### config.mk
export PLATFORM = ihp-sg13g2
export DESIGN_NAME = clos_obuf_sync_flat
export DESIGN_NICKNAME = d
export VERILOG_FILES = /design/src/rtl/clos_obuf_sync_if.sv /design/src/rtl/clos_obuf_sync.sv /design/src/flat_wrapper.sv
export SDC_FILE = /design/constraint.sdc
export NUM_CORES = 1
export LEC_CHECK = 0
export ABC_CLOCK_PERIOD_IN_PS = 3500
export BUFFER_PORTS_ARGS = -buffer_cell sg13g2_buf_2
export CORE_ASPECT_RATIO = 0.75
export CORE_UTILIZATION = 54
export DETAILED_ROUTE_END_ITERATION = 7
export PLACE_DENSITY = 0.77
export SETUP_SLACK_MARGIN = 0.5
export SYNTH_ARGS = -nofsm -noshare
export SYNTH_HDL_FRONTEND = slang
export SYNTH_SLANG_ARGS = --single-unit
### constraint.sdc
create_clock -name clk -period 3.5 [get_ports clk]
set_input_delay 0.525 -clock clk [delete_from_list [all_inputs] [get_ports clk]]
set_output_delay 0.525 -clock clk [all_outputs]
set_load 0.005 [all_outputs]
### src/rtl/clos_obuf_sync_if.sv
// Token-side and sink-side signal bundle of the clos_obuf_sync output buffer.
// slave is the buffer's view; master is the view of the CM plus link driver around it.
interface clos_obuf_sync_if #(
   parameter int DW    = 8,
   parameter int DEPTH = 4
);
   localparam int SCN = DW / 2;
   localparam int AW  = $clog2(DEPTH + 1);

   logic [SCN-1:0] di0, di1, di2, di3;
   logic           di4;
   logic           dia, dia4;
   logic [DW-1:0]  dout;
   logic           deof, dvalid, dready;
   logic [AW-1:0]  count;
   logic           err;

   modport slave (
      input  di0, di1, di2, di3, di4, dready,
      output dia, dia4, dout, deof, dvalid, count, err
   );

   modport master (
      output di0, di1, di2, di3, di4, dready,
      input  dia, dia4, dout, deof, dvalid, count, err
   );
endinterface

### src/rtl/clos_obuf_sync.sv
// Clocked output buffer for one SDM-Clos virtual circuit: 1-of-4 token capture into a DEPTH FIFO.
// Define CLOS_OBUF_ERRCHK_EN to reject and flag multi-hot / eof-with-data tokens.
module clos_obuf_sync #(
   parameter int DW    = 8,
   parameter int DEPTH = 4
) (
   input  logic            clk,
   input  logic            rst,
   clos_obuf_sync_if.slave bus
);
   localparam int SCN = DW / 2;
   localparam int AW  = $clog2(DEPTH + 1);
   localparam int PW  = $clog2(DEPTH);

   typedef enum logic [1:0] {RESYNC, IDLE, HOLD} state_t;

   state_t         state, state_n;
   logic           ack_d, ack_d_n, ack_e, ack_e_n;
   logic [SCN-1:0] any_rail;
   logic [DW-1:0]  dec;
   logic           all_any, no_data, spacer, is_data, is_eof, is_bad;
   logic           push, pop, space;
   logic [DW:0]    mem [DEPTH];
   logic [DW:0]    wdata, head, head_n;
   logic [PW-1:0]  wr_ptr, rd_ptr, rd_n;
   logic [AW-1:0]  count, count_n;
   logic           valid;

   function automatic logic [PW-1:0] nxt(input logic [PW-1:0] p);
      return (p == PW'(DEPTH - 1)) ? '0 : p + PW'(1);
   endfunction

   // Highest-index rail wins inside each sub-channel.
   always_comb begin
      any_rail = '0;
      dec      = '0;
      for (int unsigned k = 0; k < SCN; k++) begin
         any_rail[k] = bus.di0[k] | bus.di1[k] | bus.di2[k] | bus.di3[k];
         if (bus.di3[k])      dec[2*k +: 2] = 2'd3;
         else if (bus.di2[k]) dec[2*k +: 2] = 2'd2;
         else if (bus.di1[k]) dec[2*k +: 2] = 2'd1;
         else                 dec[2*k +: 2] = 2'd0;
      end
   end

   assign all_any = &any_rail;
   assign no_data = ~|any_rail;
   assign spacer  = no_data & ~bus.di4;
   assign is_eof  = bus.di4 & no_data;
   assign wdata   = {is_eof, dec};

`ifdef CLOS_OBUF_ERRCHK_EN
   logic [SCN-1:0] multi;
   logic           err_q;

   always_comb begin
      multi = '0;
      for (int unsigned k = 0; k < SCN; k++) begin
         multi[k] = (bus.di0[k] & bus.di1[k]) | (bus.di0[k] & bus.di2[k]) |
                    (bus.di0[k] & bus.di3[k]) | (bus.di1[k] & bus.di2[k]) |
                    (bus.di1[k] & bus.di3[k]) | (bus.di2[k] & bus.di3[k]);
      end
   end

   assign is_bad  = (all_any & |multi) | (bus.di4 & ~no_data);
   assign is_data = all_any & ~bus.di4 & ~|multi;

   always_ff @(posedge clk) begin
      if (rst) err_q <= 1'b0;
      else if (state == IDLE && is_bad) err_q <= 1'b1;
   end
   assign bus.err = err_q;
`else
   assign is_bad  = 1'b0;
   assign is_data = all_any;
   assign bus.err = 1'b0;
`endif

   assign pop   = valid & bus.dready;
   assign space = (count != AW'(DEPTH)) | pop;

   // Illegal tokens are acked without needing FIFO space since they are never stored.
   always_comb begin
      state_n = state;
      ack_d_n = ack_d;
      ack_e_n = ack_e;
      push    = 1'b0;
      unique case (state)
         RESYNC: if (spacer) state_n = IDLE;
         IDLE: begin
            if (is_bad) begin
               state_n = HOLD;
               ack_d_n = 1'b1;
               ack_e_n = bus.di4;
            end else if ((is_data | is_eof) && space) begin
               push    = 1'b1;
               state_n = HOLD;
               ack_d_n = is_data;
               ack_e_n = is_eof;
            end
         end
         HOLD: begin
            if (spacer) begin
               state_n = IDLE;
               ack_d_n = 1'b0;
               ack_e_n = 1'b0;
            end
         end
         default: state_n = RESYNC;
      endcase
   end

   // Registered head: bypass the write data when the written slot becomes the head.
   always_comb begin
      rd_n    = pop ? nxt(rd_ptr) : rd_ptr;
      count_n = count;
      case ({push, pop})
         2'b10:   count_n = count + AW'(1);
         2'b01:   count_n = count - AW'(1);
         default: count_n = count;
      endcase
      head_n = '0;
      if (count_n != '0) head_n = (push && wr_ptr == rd_n) ? wdata : mem[rd_n];
   end

   always_ff @(posedge clk) begin
      if (rst) begin
         state  <= RESYNC;
         ack_d  <= 1'b0;
         ack_e  <= 1'b0;
         wr_ptr <= '0;
         rd_ptr <= '0;
         count  <= '0;
         head   <= '0;
         valid  <= 1'b0;
      end else begin
         state  <= state_n;
         ack_d  <= ack_d_n;
         ack_e  <= ack_e_n;
         if (push) wr_ptr <= nxt(wr_ptr);
         rd_ptr <= rd_n;
         count  <= count_n;
         head   <= head_n;
         valid  <= (count_n != '0);
      end
   end

   always_ff @(posedge clk) begin
      if (push) mem[wr_ptr] <= wdata;
   end

   assign bus.dia    = ack_d;
   assign bus.dia4   = ack_e;
   assign bus.dout   = head[DW-1:0];
   assign bus.deof   = head[DW];
   assign bus.dvalid = valid;
   assign bus.count  = count;
endmodule

### src/flat_wrapper.sv
// flat-port wrapper written by rule: the top's interface ports become plain ports
module clos_obuf_sync_flat 
#(
   parameter int DW    = 8,
   parameter int DEPTH = 4
)
  (clk, rst, bus_di0, bus_di1, bus_di2, bus_di3, bus_di4, bus_dready, bus_dia, bus_dia4, bus_dout, bus_deof, bus_dvalid, bus_count, bus_err);
  clos_obuf_sync_if #(.DW(DW), .DEPTH(DEPTH)) bus_i ();
  input  logic clk;
  input  logic rst;
  input wire logic [$bits(bus_i.di0)-1:0] bus_di0;
  input wire logic [$bits(bus_i.di1)-1:0] bus_di1;
  input wire logic [$bits(bus_i.di2)-1:0] bus_di2;
  input wire logic [$bits(bus_i.di3)-1:0] bus_di3;
  input wire logic [$bits(bus_i.di4)-1:0] bus_di4;
  input wire logic [$bits(bus_i.dready)-1:0] bus_dready;
  output wire logic [$bits(bus_i.dia)-1:0] bus_dia;
  output wire logic [$bits(bus_i.dia4)-1:0] bus_dia4;
  output wire logic [$bits(bus_i.dout)-1:0] bus_dout;
  output wire logic [$bits(bus_i.deof)-1:0] bus_deof;
  output wire logic [$bits(bus_i.dvalid)-1:0] bus_dvalid;
  output wire logic [$bits(bus_i.count)-1:0] bus_count;
  output wire logic [$bits(bus_i.err)-1:0] bus_err;
  assign bus_i.di0 = bus_di0;
  assign bus_i.di1 = bus_di1;
  assign bus_i.di2 = bus_di2;
  assign bus_i.di3 = bus_di3;
  assign bus_i.di4 = bus_di4;
  assign bus_i.dready = bus_dready;
  assign bus_dia = bus_i.dia;
  assign bus_dia4 = bus_i.dia4;
  assign bus_dout = bus_i.dout;
  assign bus_deof = bus_i.deof;
  assign bus_dvalid = bus_i.dvalid;
  assign bus_count = bus_i.count;
  assign bus_err = bus_i.err;
  clos_obuf_sync #(.DW(DW), .DEPTH(DEPTH)) u_core (.clk(clk), .rst(rst), .bus(bus_i));
endmodule
Word-level counts from Yosys, hierarchy flattened
Memories as Yosys holds them, arrays and structs flattened. A register that Yosys moved wholly into a read port is not among the register bits.
Cells that the tools add are included.
- flip-flop bits (word level): 12
- bits in writable memories: 36
- input bits: 20
- output and inout bits: 16
- word-level logic and storage cells: 80
- memories: 1
- memories (name ; words ; bits a word ; rd ports ; clocked after Yosys merged registers in ; wr ports ; line ; RTL):
    u_core.mem ; 4 ; 9 ; 1 ; 1 ; 1 ; clos_obuf_sync.sv:23 ; logic [DW:0] mem [DEPTH];
- $add $sub $neg: 4
- eq/ne operators: 10
- multiplexer cells: 28
- bitwise operators: 19
- reductions and logical operators: 11
- operator list (kind ; number):
    2-bit two-way mux ; 13
    1-bit bitwise OR ; 14
    1-bit two-way mux ; 11
    2-bit equality test, second input constant ; 4
    2-bit by 1-bit inequality test with 1-bit output, second input constant ; 3
    3-bit one-hot mux with 2 select lines ; 1
    2-bit by 1-bit adder with 2-bit output, second input constant ; 2
    2-bit by 1-bit equality test with 1-bit output, second input constant ; 2
    1-bit one-hot mux with 2 select lines ; 2
    2-bit one-hot mux with 2 select lines ; 1
    4-bit AND reduction ; 1
    2-bit OR reduction ; 2
    4-bit OR reduction ; 1
    3-bit by 1-bit adder with 3-bit output, second input constant ; 1
    1-bit bitwise AND ; 3
    3-bit inequality test, second input constant ; 1
    3-bit AND reduction ; 1
    3-bit nonzero test ; 1
    3-bit by 1-bit subtractor with 3-bit output, second input constant ; 1
    2-bit zero test ; 1
    1-bit inverter ; 2
    2-bit AND reduction ; 1
    2-bit nonzero test ; 1
    1-bit logical AND ; 1
    1-bit zero test ; 1

Depth between registers and ports, before layout
Gate-level depths: netlist (run 1).
- depth in word-level cells: 15
- mapped depth: 9
- depth with buffers taken out: 6

Least setup slack after synthesis (run 1)
No wires, ideal clock.
- path type: input -> register
- start point: input port bus_di2[3]
- end point: register u_core.head[7], read port of u_core.mem
- setup time: 0.126 ns
- data arrival time: 1.546 ns
- required time: 3.374 ns
- slack: 1.828 ns
- stages on the path: 9
- buffers on the path: 3
- path through: nor4_2 and4_2 a21o_1 buf_2 and4_1 buf_4 buf_8 nand2b_1 a21oi_1
- cells in the longest elaborated chain, start to end: 14
- elaborated cells between the ends (all ways): 16
- those cells by class: eq/ne (2); mux (3); bitwise (5); reduce/logical (6)
- ends and longest elaborated chain (element ; line ; RTL):
    start, declared ; flat_wrapper.sv:13 ; input wire logic [$bits(bus_i.di2)-1:0] bus_di2;
    1-bit bitwise OR * (2 in a row) ; clos_obuf_sync.sv:38 ; any_rail[k] = bus.di0[k] | bus.di1[k] | bus.di2[k] | bus.di3[k];
    4-bit OR reduction ; clos_obuf_sync.sv:47 ; assign no_data = ~|any_rail;
    1-bit zero test ; clos_obuf_sync.sv:47 ;
    1-bit bitwise AND ; clos_obuf_sync.sv:49 ; assign is_eof = bus.di4 & no_data;
    1-bit bitwise OR * ; clos_obuf_sync.sv:95 ; end else if ((is_data | is_eof) && space) begin
    1-bit logical AND * ; clos_obuf_sync.sv:95 ;
    1-bit two-way mux * ; clos_obuf_sync.sv:95 ;
    1-bit two-way mux * ; clos_obuf_sync.sv:88 ; unique case (state)
    2-bit by 1-bit equality test with 1-bit output / 2-bit equality test (equally long branches) ; clos_obuf_sync.sv:117 ; case ({push, pop})
    3-bit one-hot mux with 2 select lines * ; clos_obuf_sync.sv:117 ;
    3-bit nonzero test * ; clos_obuf_sync.sv:123 ; if (count_n != '0) head_n = (push && wr_ptr == rd_n) ? wdata : mem[rd_n];
    1-bit inverter (no line) * ; n/a ;
    2-bit OR reduction (no line) * ; n/a ;
    end, declared ; clos_obuf_sync.sv:24 ; logic [DW:0] wdata, head, head_n;
Every way passes the cells marked *; elsewhere a longest branch is shown, timed or not.
A chain may end at the register's enable or synchronous reset.

Worst setup path after layout (run 1)
- start point: input port bus_di2[1]
- end point: memory u_core.mem[3][7] (netlist name)
- cells in the longest elaborated chain, start to end: 11
- elaborated cells between the ends (all ways): 12
- those cells by class: mux (4); bitwise (4); reduce/logical (4)
- ends and longest elaborated chain (element ; line ; RTL):
    1-bit bitwise OR * (2 in a row) ; clos_obuf_sync.sv:38 ;
    4-bit OR reduction ; clos_obuf_sync.sv:47 ;
    1-bit zero test ; clos_obuf_sync.sv:47 ;
    1-bit bitwise AND ; clos_obuf_sync.sv:49 ;
    1-bit bitwise OR * ; clos_obuf_sync.sv:95 ;
    1-bit logical AND * ; clos_obuf_sync.sv:95 ;
    1-bit two-way mux * ; clos_obuf_sync.sv:95 ;
    1-bit two-way mux * ; clos_obuf_sync.sv:88 ;
    1-bit two-way mux * ; clos_obuf_sync.sv:149 ; if (push) mem[wr_ptr] <= wdata;
    1-bit two-way mux (not written as such) * ; clos_obuf_sync.sv:149 ;
    end, declared ; clos_obuf_sync.sv:23 ;
Marked as above.

==> impl_metrics.tcl, run 1 <==
set metrics [dict create \
    rsz0062_at_grt "no" \
    ctsLongestPathBuffers 2 \
    num_tap_cells 0 \
    synth_cell_types 33 \
    tightest_slew_ns 0.538 \
    antenna_found_initial 0 \
    critPathRequiredTime_ns 3.69 \
    grt_usage_pct 7.06 \
    start_util_pct 55.3 \
    violations "max-fanout violations" \
    multi_input_area_um2 2140 \
    die_area_um2 17800 \
    drv_slew 0 \
    crit_path_max_fanout 8 \
    dieWidth_um 148 \
    clk_pin_slew_ns 0.03 \
    synth_compound_area_share_pct 10.9 \
    port_buffers 34 \
    clkPwrFrac_pct 35.9 \
    skew_ns 0.00231 \
    p_comb_share_pct 4.7 \
    power.internal_mw 1.27 \
    cts-buffers-inserted 17 \
    fmax_ghz 0.555 \
    setup-tns-final_ns 0 \
    syn2layout_area_growth_pct 20.4 \
    drv_cap 0 \
    drv_fanout 1 \
    cts_root_buf "buf_4" \
    vias_per_cell 5.54 \
    crit_path_start_kind "primary input" \
    hold_ws_ns 0.289 \
    std_cell_rows 22 \
    period_needed_ns 1.80 \
    status "finished with violations" \
    io_pins 36 \
    first_global_vias 2225 \
    syn_inst 273 \
    clk_latency_ns 0.33 \
    vias 2150 \
    ys_seq_area_share_pct 53.8 \
    holdBufCountCts 0 \
    cts_resized 0 \
    crit_buf_inv 3 \
    path_cells "buf_2, nor4_2, and4_2, a21o_1, nand4_1, buf_1, buf_1, o21ai_1" \
    routed_wl_um 8510 \
    synth_comb_area_leader "simple AND/OR/NAND/NOR gates" \
    crit_family "simple AND/OR/NAND/NOR gates" \
    endpoint_kind "flip-flop" \
    netlist_area_um2 5190 \
    p_switching_uw 229 \
    n_fill_cell 451 \
    stdcell_count 388 \
    core_um2 9380 \
    worst_hold_path_type "flip-flop to flip-flop" \
    placed_cell_area_um2 5820 \
    grt_pass1_wl_um 14100 \
    switching_share_pct 15.3 \
    final_area_um2 6250 \
    slowest_stage "and4_2" \
    post-place-cells 364 \
    period_share_pct 51.5 \
    cts_setup_buffers 0 \
    setup_viol 0 \
    drt_pass1_iterations 4 \
    power-per-cell-area_nw_per_um2 240 \
    hold_violations 0 \
    grt.overflow.total 0 \
    cts.sinks 57 \
    synth-simple-area-share_pct 19.6 \
    p_total_mw 1.50 \
    path_common_cell "buf_1" \
    vdd_drop_max_uv 3390 \
    place_congestion 0.494 \
    wl_per_cell_um 21.9 \
    worst_path_largest_cell_delay_ns 0.28 \
    synthMuxAreaShare_pct 9.41 \
    diodes 0 \
    cts_tree "built" \
    drive_above_1_share_pct 17.0 \
    die_h_um 120 \
    yosys_warnings 1 \
    nNetsFinal 403 \
    arrival_ns 2.00 \
    drc_errors 0 \
    grt_max_degree 17 \
    synthXorXnorAreaFrac_pct 1.40 \
    dp_hpwl_um 6650 \
    worst-setup-path-type "primary input to flip-flop" \
    drt_iter0_drc 56 \
    synth.ff_latch_count 57 \
    seqCellArea_um2 2790 \
    cts_max_level 4 \
    ant_nets 0 \
    leakage_nw 231 \
    seqPwrFrac_pct 59.4 \
    slew_headroom_pct 78.6 \
    syn_avg_cell_area_um2 19.0 \
]
registers in the layout (all words and copies together) (netlist names):
register / flops
u_core.rd_ptr: 2
u_core.bus.dia: 1
u_core.wr_ptr: 2
u_core.bus.count: 3
u_core.bus.dvalid: 1
u_core.state: 2
u_core.mem: 36
u_core.head: 9
u_core.bus.dia4: 1
logic make-up after synthesis:
logic type | after synthesis
xor+xnor | 5
other cells | 2
mux | 17
compound gates | 60
flops | 57
simple gates | 110
buf+inv | 22
metrics by stage:
step | worst slack (ns) | util (%)
3_5_place_dp | 1.38 | 62.0
6_report | 1.70 | 66.6
2_1_floorplan | 1.83 | -
3_3_place_gp | 1.44 | 62.0
5_1_grt | 1.59 | 66.6
4_1_cts | 1.72 | 66.6
power groups by stage:
stage,clock network (mW),registers [mW],logic (mW)
2_1_floorplan,0,0.897,0.0481
3_3_place_gp,0,0.898,0.0670
3_5_place_dp,0,0.898,0.0685
4_1_cts,0.549,0.889,0.0687
5_1_grt,0.581,0.889,0.0768
6_report,0.538,0.889,0.0700
cells in the mapped netlist:
library cell	count	area [µm²]
dfrbpq_1	57	2790
a21oi_1	42	381
nor2_1	37	269
nand2b_1	19	172
nand2_1	17	123
o21ai_1	13	118
mux4_1	9	343
inv_1	8	43.5
mux2_1	8	145
nand3_1	7	63.5
nor4_2	6	131
buf_1	4	29.0
buf_8	4	94.3
nor2b_1	4	36.3
a21oi_2	3	43.5
and2_1	3	27.2
and4_1	3	43.5
buf_2	3	27.2
buf_4	3	43.5
nor2_2	3	32.7
xor2_1	3	43.5
nand2_2	2	21.8
nand4_1	2	21.8
nor3_1	2	18.1
or2_1	2	18.1
xnor2_1	2	29.0
a21o_1	1	12.7
a22oi_1	1	10.8
and4_2	1	16.3
nand3b_1	1	12.7
nor4_1	1	10.9
tiehi	1	7.26
tielo	1	7.26
layout make-up:
class,count,share of cell area [%]
Multi-Input combinational cell,192,34.3
Sequential cell,57,44.7
Clock buffer,17,6.27
Timing Repair Buffer,49,6.68
Tie cell,58,6.74
Clock inverter,7,0.610
Inverter,8,0.697
layout by cell type, fill, tap and decap left out:
master / synthesis / layout
xor2_1: 3 / 3
nand4_1: 2 / 2
nand3_1: 7 / 7
nand2_1: 17 / 17
and4_1: 3 / 3
and4_2: 1 / 1
a21oi_1: 42 / 42
nor4_1: 1 / 1
buf_2: 3 / 34
mux4_1: 9 / 9
dfrbpq_1: 57 / 57
inv_1: 8 / 15
nand3b_1: 1 / 1
nand2b_1: 19 / 19
a21o_1: 1 / 1
nand2_2: 2 / 2
a22oi_1: 1 / 1
o21ai_1: 13 / 13
xnor2_1: 2 / 2
and2_1: 3 / 3
or2_1: 2 / 2
nor2b_1: 4 / 4
buf_4: 3 / 1
buf_1: 4 / 15
tiehi: 1 / 57
nor4_2: 6 / 6
nor3_1: 2 / 2
a21oi_2: 3 / 3
tielo: 1 / 1
mux2_1: 8 / 8
nor2_2: 3 / 3
nor2_1: 37 / 37
buf_8: 4 / 16
worst paths after layout:
check | startpoint | endpoint | slack [ns] | cells past startpoint
max | bus_di2[1] | u_core.mem[3][7] | 1.70 | 8
min | u_core.mem[3][1] | u_core.mem[3][1] | 0.29 | 2
max reg2reg | u_core.bus.dvalid | u_core.head[1] | 1.88 | 6
min reg2reg | u_core.mem[3][1] | u_core.mem[3][1] | 0.29 | 2
layer usage:
| layer | global-route usage (%) | up-vias | wire [µm] |
|---|---|---|---|
| Metal4 | 0.0795 | 0 | 120 |
| Metal1 | - | 1162 | - |
| Metal5 | 0 | - | 0 |
| Metal2 | 17.7 | 965 | 4670 |
| Metal3 | 11.3 | 23 | 3710 |
worst reg2reg max path: cells and delay by family (launching register included):
kind	cells	stage delay (ns)
XOR/XNOR	1	0.43
buffers and inverters	1	0.34
multiplexers	1	0.29
flip-flops	1	0.23
AND/OR/NAND/NOR	2	0.12
AO/OA/AOI/OAI	1	0.07
Note: power is estimated with default switching activity, not from simulation.
==> run 2, diff against run 1 <==
Settings changed: ABC_CLOCK_PERIOD_IN_PS 3500 to 1700.
Clock period 3.5 ns to 1.7 ns, I/O delays scaled along.
==> impl_metrics.tcl, run 2 (same netlist as run 1, synthesis figures left out) <==
set metrics [dict create \
    clk_pin_slew_ns 0.03 \
    io_pins 36 \
    cts_root_buf "buf_4" \
    port_buffers 34 \
    cts.sinks 57 \
    slowest_stage "and4_2" \
    ctsLongestPathBuffers 2 \
    start_util_pct 55.3 \
    period_share_pct 71.4 \
    n_fill_cell 390 \
    clkPwrFrac_pct 35.9 \
    setup_viol 0 \
    dieWidth_um 148 \
    period_needed_ns 1.21 \
    p_total_mw 3.12 \
    dp_hpwl_um 6720 \
    crit_path_max_fanout 8 \
    vdd_drop_max_uv 6090 \
    tightest_slew_ns 0.321 \
    routed_wl_um 9460 \
    violations "max-fanout violations" \
    drive_above_1_share_pct 31.1 \
    diodes 0 \
    drc_errors 0 \
    multi_input_area_um2 2320 \
    worst-setup-path-type "primary input to flip-flop" \
    largest_reg_flops 36 \
    leakage_nw 207 \
    grt_usage_pct 7.39 \
    drv_cap 0 \
    antenna_found_initial 0 \
    critPathRequiredTime_ns 1.90 \
    power-per-cell-area_nw_per_um2 451 \
    cts_tree "built" \
    slew_headroom_pct 87.2 \
    hold_violations 0 \
    core_um2 9380 \
    endpoint_kind "flip-flop" \
    cts-buffers-inserted 17 \
    drt_pass1_iterations 5 \
    std_cell_rows 22 \
    crit_family "simple AND/OR/NAND/NOR gates" \
    seqPwrFrac_pct 58.7 \
    seqCellArea_um2 2800 \
    cts_max_level 4 \
    ant_nets 0 \
    largest_register "u_core.mem" \
    crit_buf_inv 3 \
    p_switching_uw 491 \
    status "finished with violations" \
    drv_slew 0 \
    drt_iter0_drc 121 \
    skew_ns 0.00417 \
    place_congestion 0.500 \
    worst_hold_path_type "primary input to flip-flop" \
    wl_per_cell_um 22.6 \
    p_comb_share_pct 5.5 \
    arrival_ns 1.41 \
    mostFrequentLayoutCell "tiehi" \
    switching_share_pct 15.7 \
    mostFrequentLayoutCells "tiehi (57), dfrbpq_1 (54), buf_2 (40)" \
    num_tap_cells 0 \
    syn2layout_area_growth_pct 33.4 \
    rsz0062_at_grt "yes" \
    grt_max_degree 17 \
    die_h_um 120 \
    die_area_um2 17800 \
    reg_top3 "u_core.mem: 36 flops, u_core.head: 9 flops, u_core.bus.count: 3 flops" \
    nNetsFinal 433 \
    fmax_ghz 0.824 \
    crit_path_start_kind "primary input" \
    path_cells "buf_8, nor4_2, and4_2, a21oi_2, nor4_2, buf_2, buf_8, nor2_2, a21oi_2" \
    worst_path_largest_cell_delay_ns 0.25 \
    setup-tns-final_ns 0 \
    grt.overflow.total 0 \
    clk_latency_ns 0.33 \
    drv_fanout 1 \
    first_global_vias 2304 \
    grt_pass1_wl_um 14400 \
    power.internal_mw 2.63 \
    vias 2286 \
    vias_per_cell 5.47 \
]
run 2: cell count changes in the layout (fill, tap and decap cells not counted), moves of 6 or more:
cell and delta:
a21oi_2 +18, buf_2 +6, nor2_2 +11, buf_1 +7
buf_8 +12, a21oi_1 -18, nor2_1 -11
run 2: layout make-up:
type	instances	area share, %
clock buffers	17	5.66
clock inverters	7	0.550
inverters	8	0.629
multi-input cells	192	33.5
flip-flops and latches	57	40.4
tie cells	58	6.08
repair buffers	79	13.1
run 2: path summary, 6_finish.rpt:
kind                     start          endpoint  slack, ns  cells past startpoint
min                    bus_di4   u_core.bus.dia4       0.18                      3
max                 bus_di3[1]  u_core.mem[1][7]       0.49                      9
max reg2reg  u_core.bus.dvalid    u_core.head[1]       0.54                      7
min reg2reg   u_core.mem[3][6]  u_core.mem[3][6]       0.29                      2
run 2: worst min-delay path, stage by stage:
cell and delay, ns:
buf_2 0.09, a21oi_1 0.07, nor3_2 0.05
run 2: layer usage:
metal / GRT usage (%) / routed length [µm] / up-vias
Metal5: 0 / 21 / -
Metal3: 11.3 / 3740 / 55
Metal4: 0 / 255 / 2
Metal2: 19.3 / 5440 / 1004
Metal1: - / - / 1225
run 2: power by group through the flow:
stage	registers (mW)	logic (mW)	clock network (mW)
3_3_place_gp	1.85	0.142	0
5_1_grt	1.83	0.185	1.21
3_5_place_dp	1.85	0.144	0
6_report	1.83	0.170	1.12
2_1_floorplan	1.85	0.101	0
4_1_cts	1.83	0.146	1.14
run 2: timing repair:
| item | CTS | global route |
|---|---|---|
| setup buffers | 6 | 16 |
| pin swaps | 4 | 15 |
| resized for setup | 14 | 47 |
| setup endpoints to repair | 38 | 43 |
| hold buffers | 0 | 0 |
run 2: stage by stage:
| step | setup slack, ns | cells | util, % | instance area, µm² | hold slack (ns) |
|---|---|---|---|---|---|
| 2_1_floorplan | 0.306 | 329 | - | 5740 | 0.262 |
| 3_3_place_gp | 0.0981 | 372 | 63.8 | 5990 | 0.274 |
| 3_5_place_dp | 0.0597 | 372 | 63.8 | 5990 | 0.276 |
| 4_1_cts | 0.496 | 402 | 69.3 | 6500 | 0.158 |
| 5_1_grt | 0.436 | 418 | 73.8 | 6920 | 0.168 |
| 6_report | 0.487 | 418 | 73.8 | 6920 | 0.180 |
==> run 3, diff against run 2 <==
Settings changed: ABC_AREA set to 1, ABC_CLOCK_PERIOD_IN_PS 1700 to 1200.
Clock period 1.7 ns to 1.2 ns, I/O delays scaled along.
==> impl_metrics.tcl, run 3 <==
set metrics [dict create \
    final_area_um2 7340 \
    cts_root_buf "buf_4" \
    synth-main-ff-cell "dfrbpq_1" \
    worst_hold_path_type "primary input to flip-flop" \
    p_switching_mw 1.17 \
    nNetsFinal 527 \
    reg_top3 "u_core.mem: 36 flops, u_core.head: 9 flops, u_core.bus.count: 3 flops" \
    tightest_slew_ns 0.327 \
    grt_pass1_wl_um 16100 \
    synth.most_common_cell "nand2_1" \
    antenna_found_initial 0 \
    path_common_cell "buf_2" \
    drt_iter0_drc 155 \
    clk_latency_ns 0.33 \
    mostFrequentLayoutCell "buf_1" \
    port_buffers 34 \
    cts_max_level 4 \
    cts.sinks 57 \
    endpoint_kind "flip-flop" \
    period_needed_ns 1.39 \
    setup-tns-final_ns -1.89 \
    place_congestion 0.503 \
    hold_violations 0 \
    worst-setup-path-type "flip-flop to flip-flop" \
    vdd_drop_max_uv 9930 \
    skew_ns 0.00340 \
    ant_nets 0 \
    drive_above_1_share_pct 29.4 \
    grt_use_metal4_pct 0.676 \
    largest_register "u_core.mem" \
    diodes 0 \
    crit_path_start_kind "flip-flop" \
    arrival_ns 1.60 \
    io_pins 36 \
    drv_fanout 1 \
    placed_cell_area_um2 6330 \
    die_area_um2 17300 \
    vias_per_cell 5.22 \
    setup_ws_ns -0.189 \
    syn_inst 322 \
    seqCellArea_um2 2800 \
    synth_commonest_cells "nand2_1 (60), dfrbpq_1 (57), a21oi_1 (55), nor2_1 (38), o21ai_1 (22)" \
    syn_avg_cell_area_um2 15.6 \
    clkPwrFrac_pct 31.0 \
    slowest_stage "dfrbpq_2" \
    grt.overflow.total 0 \
    synth.ff_latch_count 57 \
    cts_tree "built" \
    n_fill_cell 334 \
    p_comb_share_pct 19.0 \
    period_share_pct 116 \
    dieWidth_um 146 \
    largest_reg_flops 36 \
    drv_cap 0 \
    die_h_um 118 \
    routed_wl_um 10600 \
    crit_path_max_fanout 7 \
    drv_slew 0 \
    start_util_pct 56.9 \
    worst_path_largest_cell_delay_ns 0.19 \
    yosys_warnings 1 \
    std_cell_rows 21 \
    fmax_ghz 0.720 \
    synth_cell_types 25 \
    pre_cts_slack_ns -0.355 \
    grt_usage_pct 8.35 \
    status "finished with violations" \
    netlist_area_um2 5010 \
    wl_per_cell_um 20.5 \
    drt_pass1_iterations 4 \
    core_um2 8800 \
    power-per-cell-area_nw_per_um2 749 \
    rsz0062_at_grt "yes" \
    ctsLongestPathBuffers 2 \
    power.internal_mw 4.32 \
    first_global_vias 2666 \
    use_metal3_pct 12.5 \
    path_cells "nand3_1, xor2_1, buf_2, xnor2_1, nor3_2, buf_8, buf_2, a21oi_2, nor2b_1" \
    top_usage_layer "Metal2" \
    ys_seq_area_share_pct 55.7 \
    violations "max-fanout violations, negative setup slack" \
    rr_startpoint "u_core.bus.dvalid" \
    setup_viol 28 \
    num_tap_cells 0 \
    switching_share_pct 21.3 \
    synthTopCellsByArea "dfrbpq_1 (56%), a21oi_1 (10%), nand2_1 (8.7%), nor2_1 (5.5%), o21ai_1 (4.0%)" \
    leakage_nw 151 \
    synth_top_area_share_pct 55.7 \
    p_total_mw 5.49 \
    yosysTopAreaCell "dfrbpq_1" \
    multi_input_area_um2 2190 \
    syn2layout_area_growth_pct 46.4 \
    mostFrequentLayoutCells "buf_1 (61), tiehi (57), dfrbpq_1 (53)" \
    drc_errors 0 \
    seqPwrFrac_pct 50.1 \
    grtUsagemetal2_pct 21.5 \
    slew_headroom_pct 87.0 \
    dp_hpwl_um 7410 \
    critPathRequiredTime_ns 1.42 \
    critPathLaunch "u_core.bus.dvalid" \
    vias 2716 \
    clk_pin_slew_ns 0.03 \
    cts-buffers-inserted 17 \
    min_from "rst" \
    grt_max_degree 17 \
]
==> run 3: cell types whose count changed in the layout (fill, tap and decap cells not counted), moves of 8 or more <==
cell | previous run | this run
a21oi_1 | 24 | 33
buf_1 | 22 | 61
inv_1 | 15 | 24
mux2_1 | 8 | 0
mux4_1 | 9 | 0
nand2_1 | 13 | 52
nand2b_1 | 19 | 4
o21ai_1 | 13 | 22
==> run 3: power groups by stage <==
stage               sequential, mW  clock (mW)  combinational [mW]
global placement              2.76           0               0.797
CTS                           2.74        1.73               0.897
finish                        2.75        1.70                1.04
detailed placement            2.76           0               0.818
global route                  2.75        1.83                1.14
floorplan                     2.77           0               0.497
==> run 3: logic make-up (layout without fill, tap and decap cells) <==
kind of cell / after synthesis / in the layout / share of synthesized area (%)
and+or+nand+nor: 141 / 141 / 22.7
buffers and inverters: 33 / 175 / 4.46
DFF: 57 / 57 / 55.7
xor gates and xnor gates: 3 / 3 / 0.869
other: 2 / 58 / 0.290
AOI/OAI and AO/OA: 86 / 86 / 15.9
==> run 3: layout make-up <==
cell class              count  area share, %
multi-input cells         230           29.9
inverters                  22           1.81
tie cells                  58           5.74
clock inverters             7          0.519
repair buffers            121           17.8
clock buffers              25           6.13
flip-flops and latches     57           38.2
==> run 3: worst paths after layout <==
check                           slack, ns  cells past startpoint                   to
worst min-delay path                 0.16                      5  u_core.bus.count[1]
worst min register to register       0.29                      2     u_core.mem[2][6]
worst max-delay path                -0.19                      9       u_core.head[1]
worst max register to register      -0.19                      9       u_core.head[1]
==> run 3: metrics by stage <==
step | hold WS [ns] | utilization (%) | std cells
finish | 0.160 | 83.3 | 520
global route | 0.149 | 83.3 | 520
CTS | 0.137 | 80.8 | 512
detailed placement | 0.281 | 71.9 | 464
global placement | 0.276 | 71.9 | 464
floorplan | 0.268 | - | 378
==> run 3: what timing repair did <==
item | 4_1_cts | 5_1_grt
hold buffers | 0 | 0
setup endpoints to repair | 72 | 72
resized for setup | 34 | 26
setup buffers | 16 | 8
pin swaps | 16 | 14
==> run 3: critical path: cells and delay by family (launching register included) <==
kind | cells | cell delay [ns]
xor gates and xnor gates | 2 | 0.24
DFF | 1 | 0.19
and+or+nand+nor | 3 | 0.41
AOI/OAI and AO/OA | 1 | 0.08
buffers and inverters | 3 | 0.35
==> run 3: metal layers <==
layer	up-vias	wire, µm
Metal1	1432	-
Metal5	-	0
Metal3	88	4310
Metal2	1196	5740
Metal4	0	593
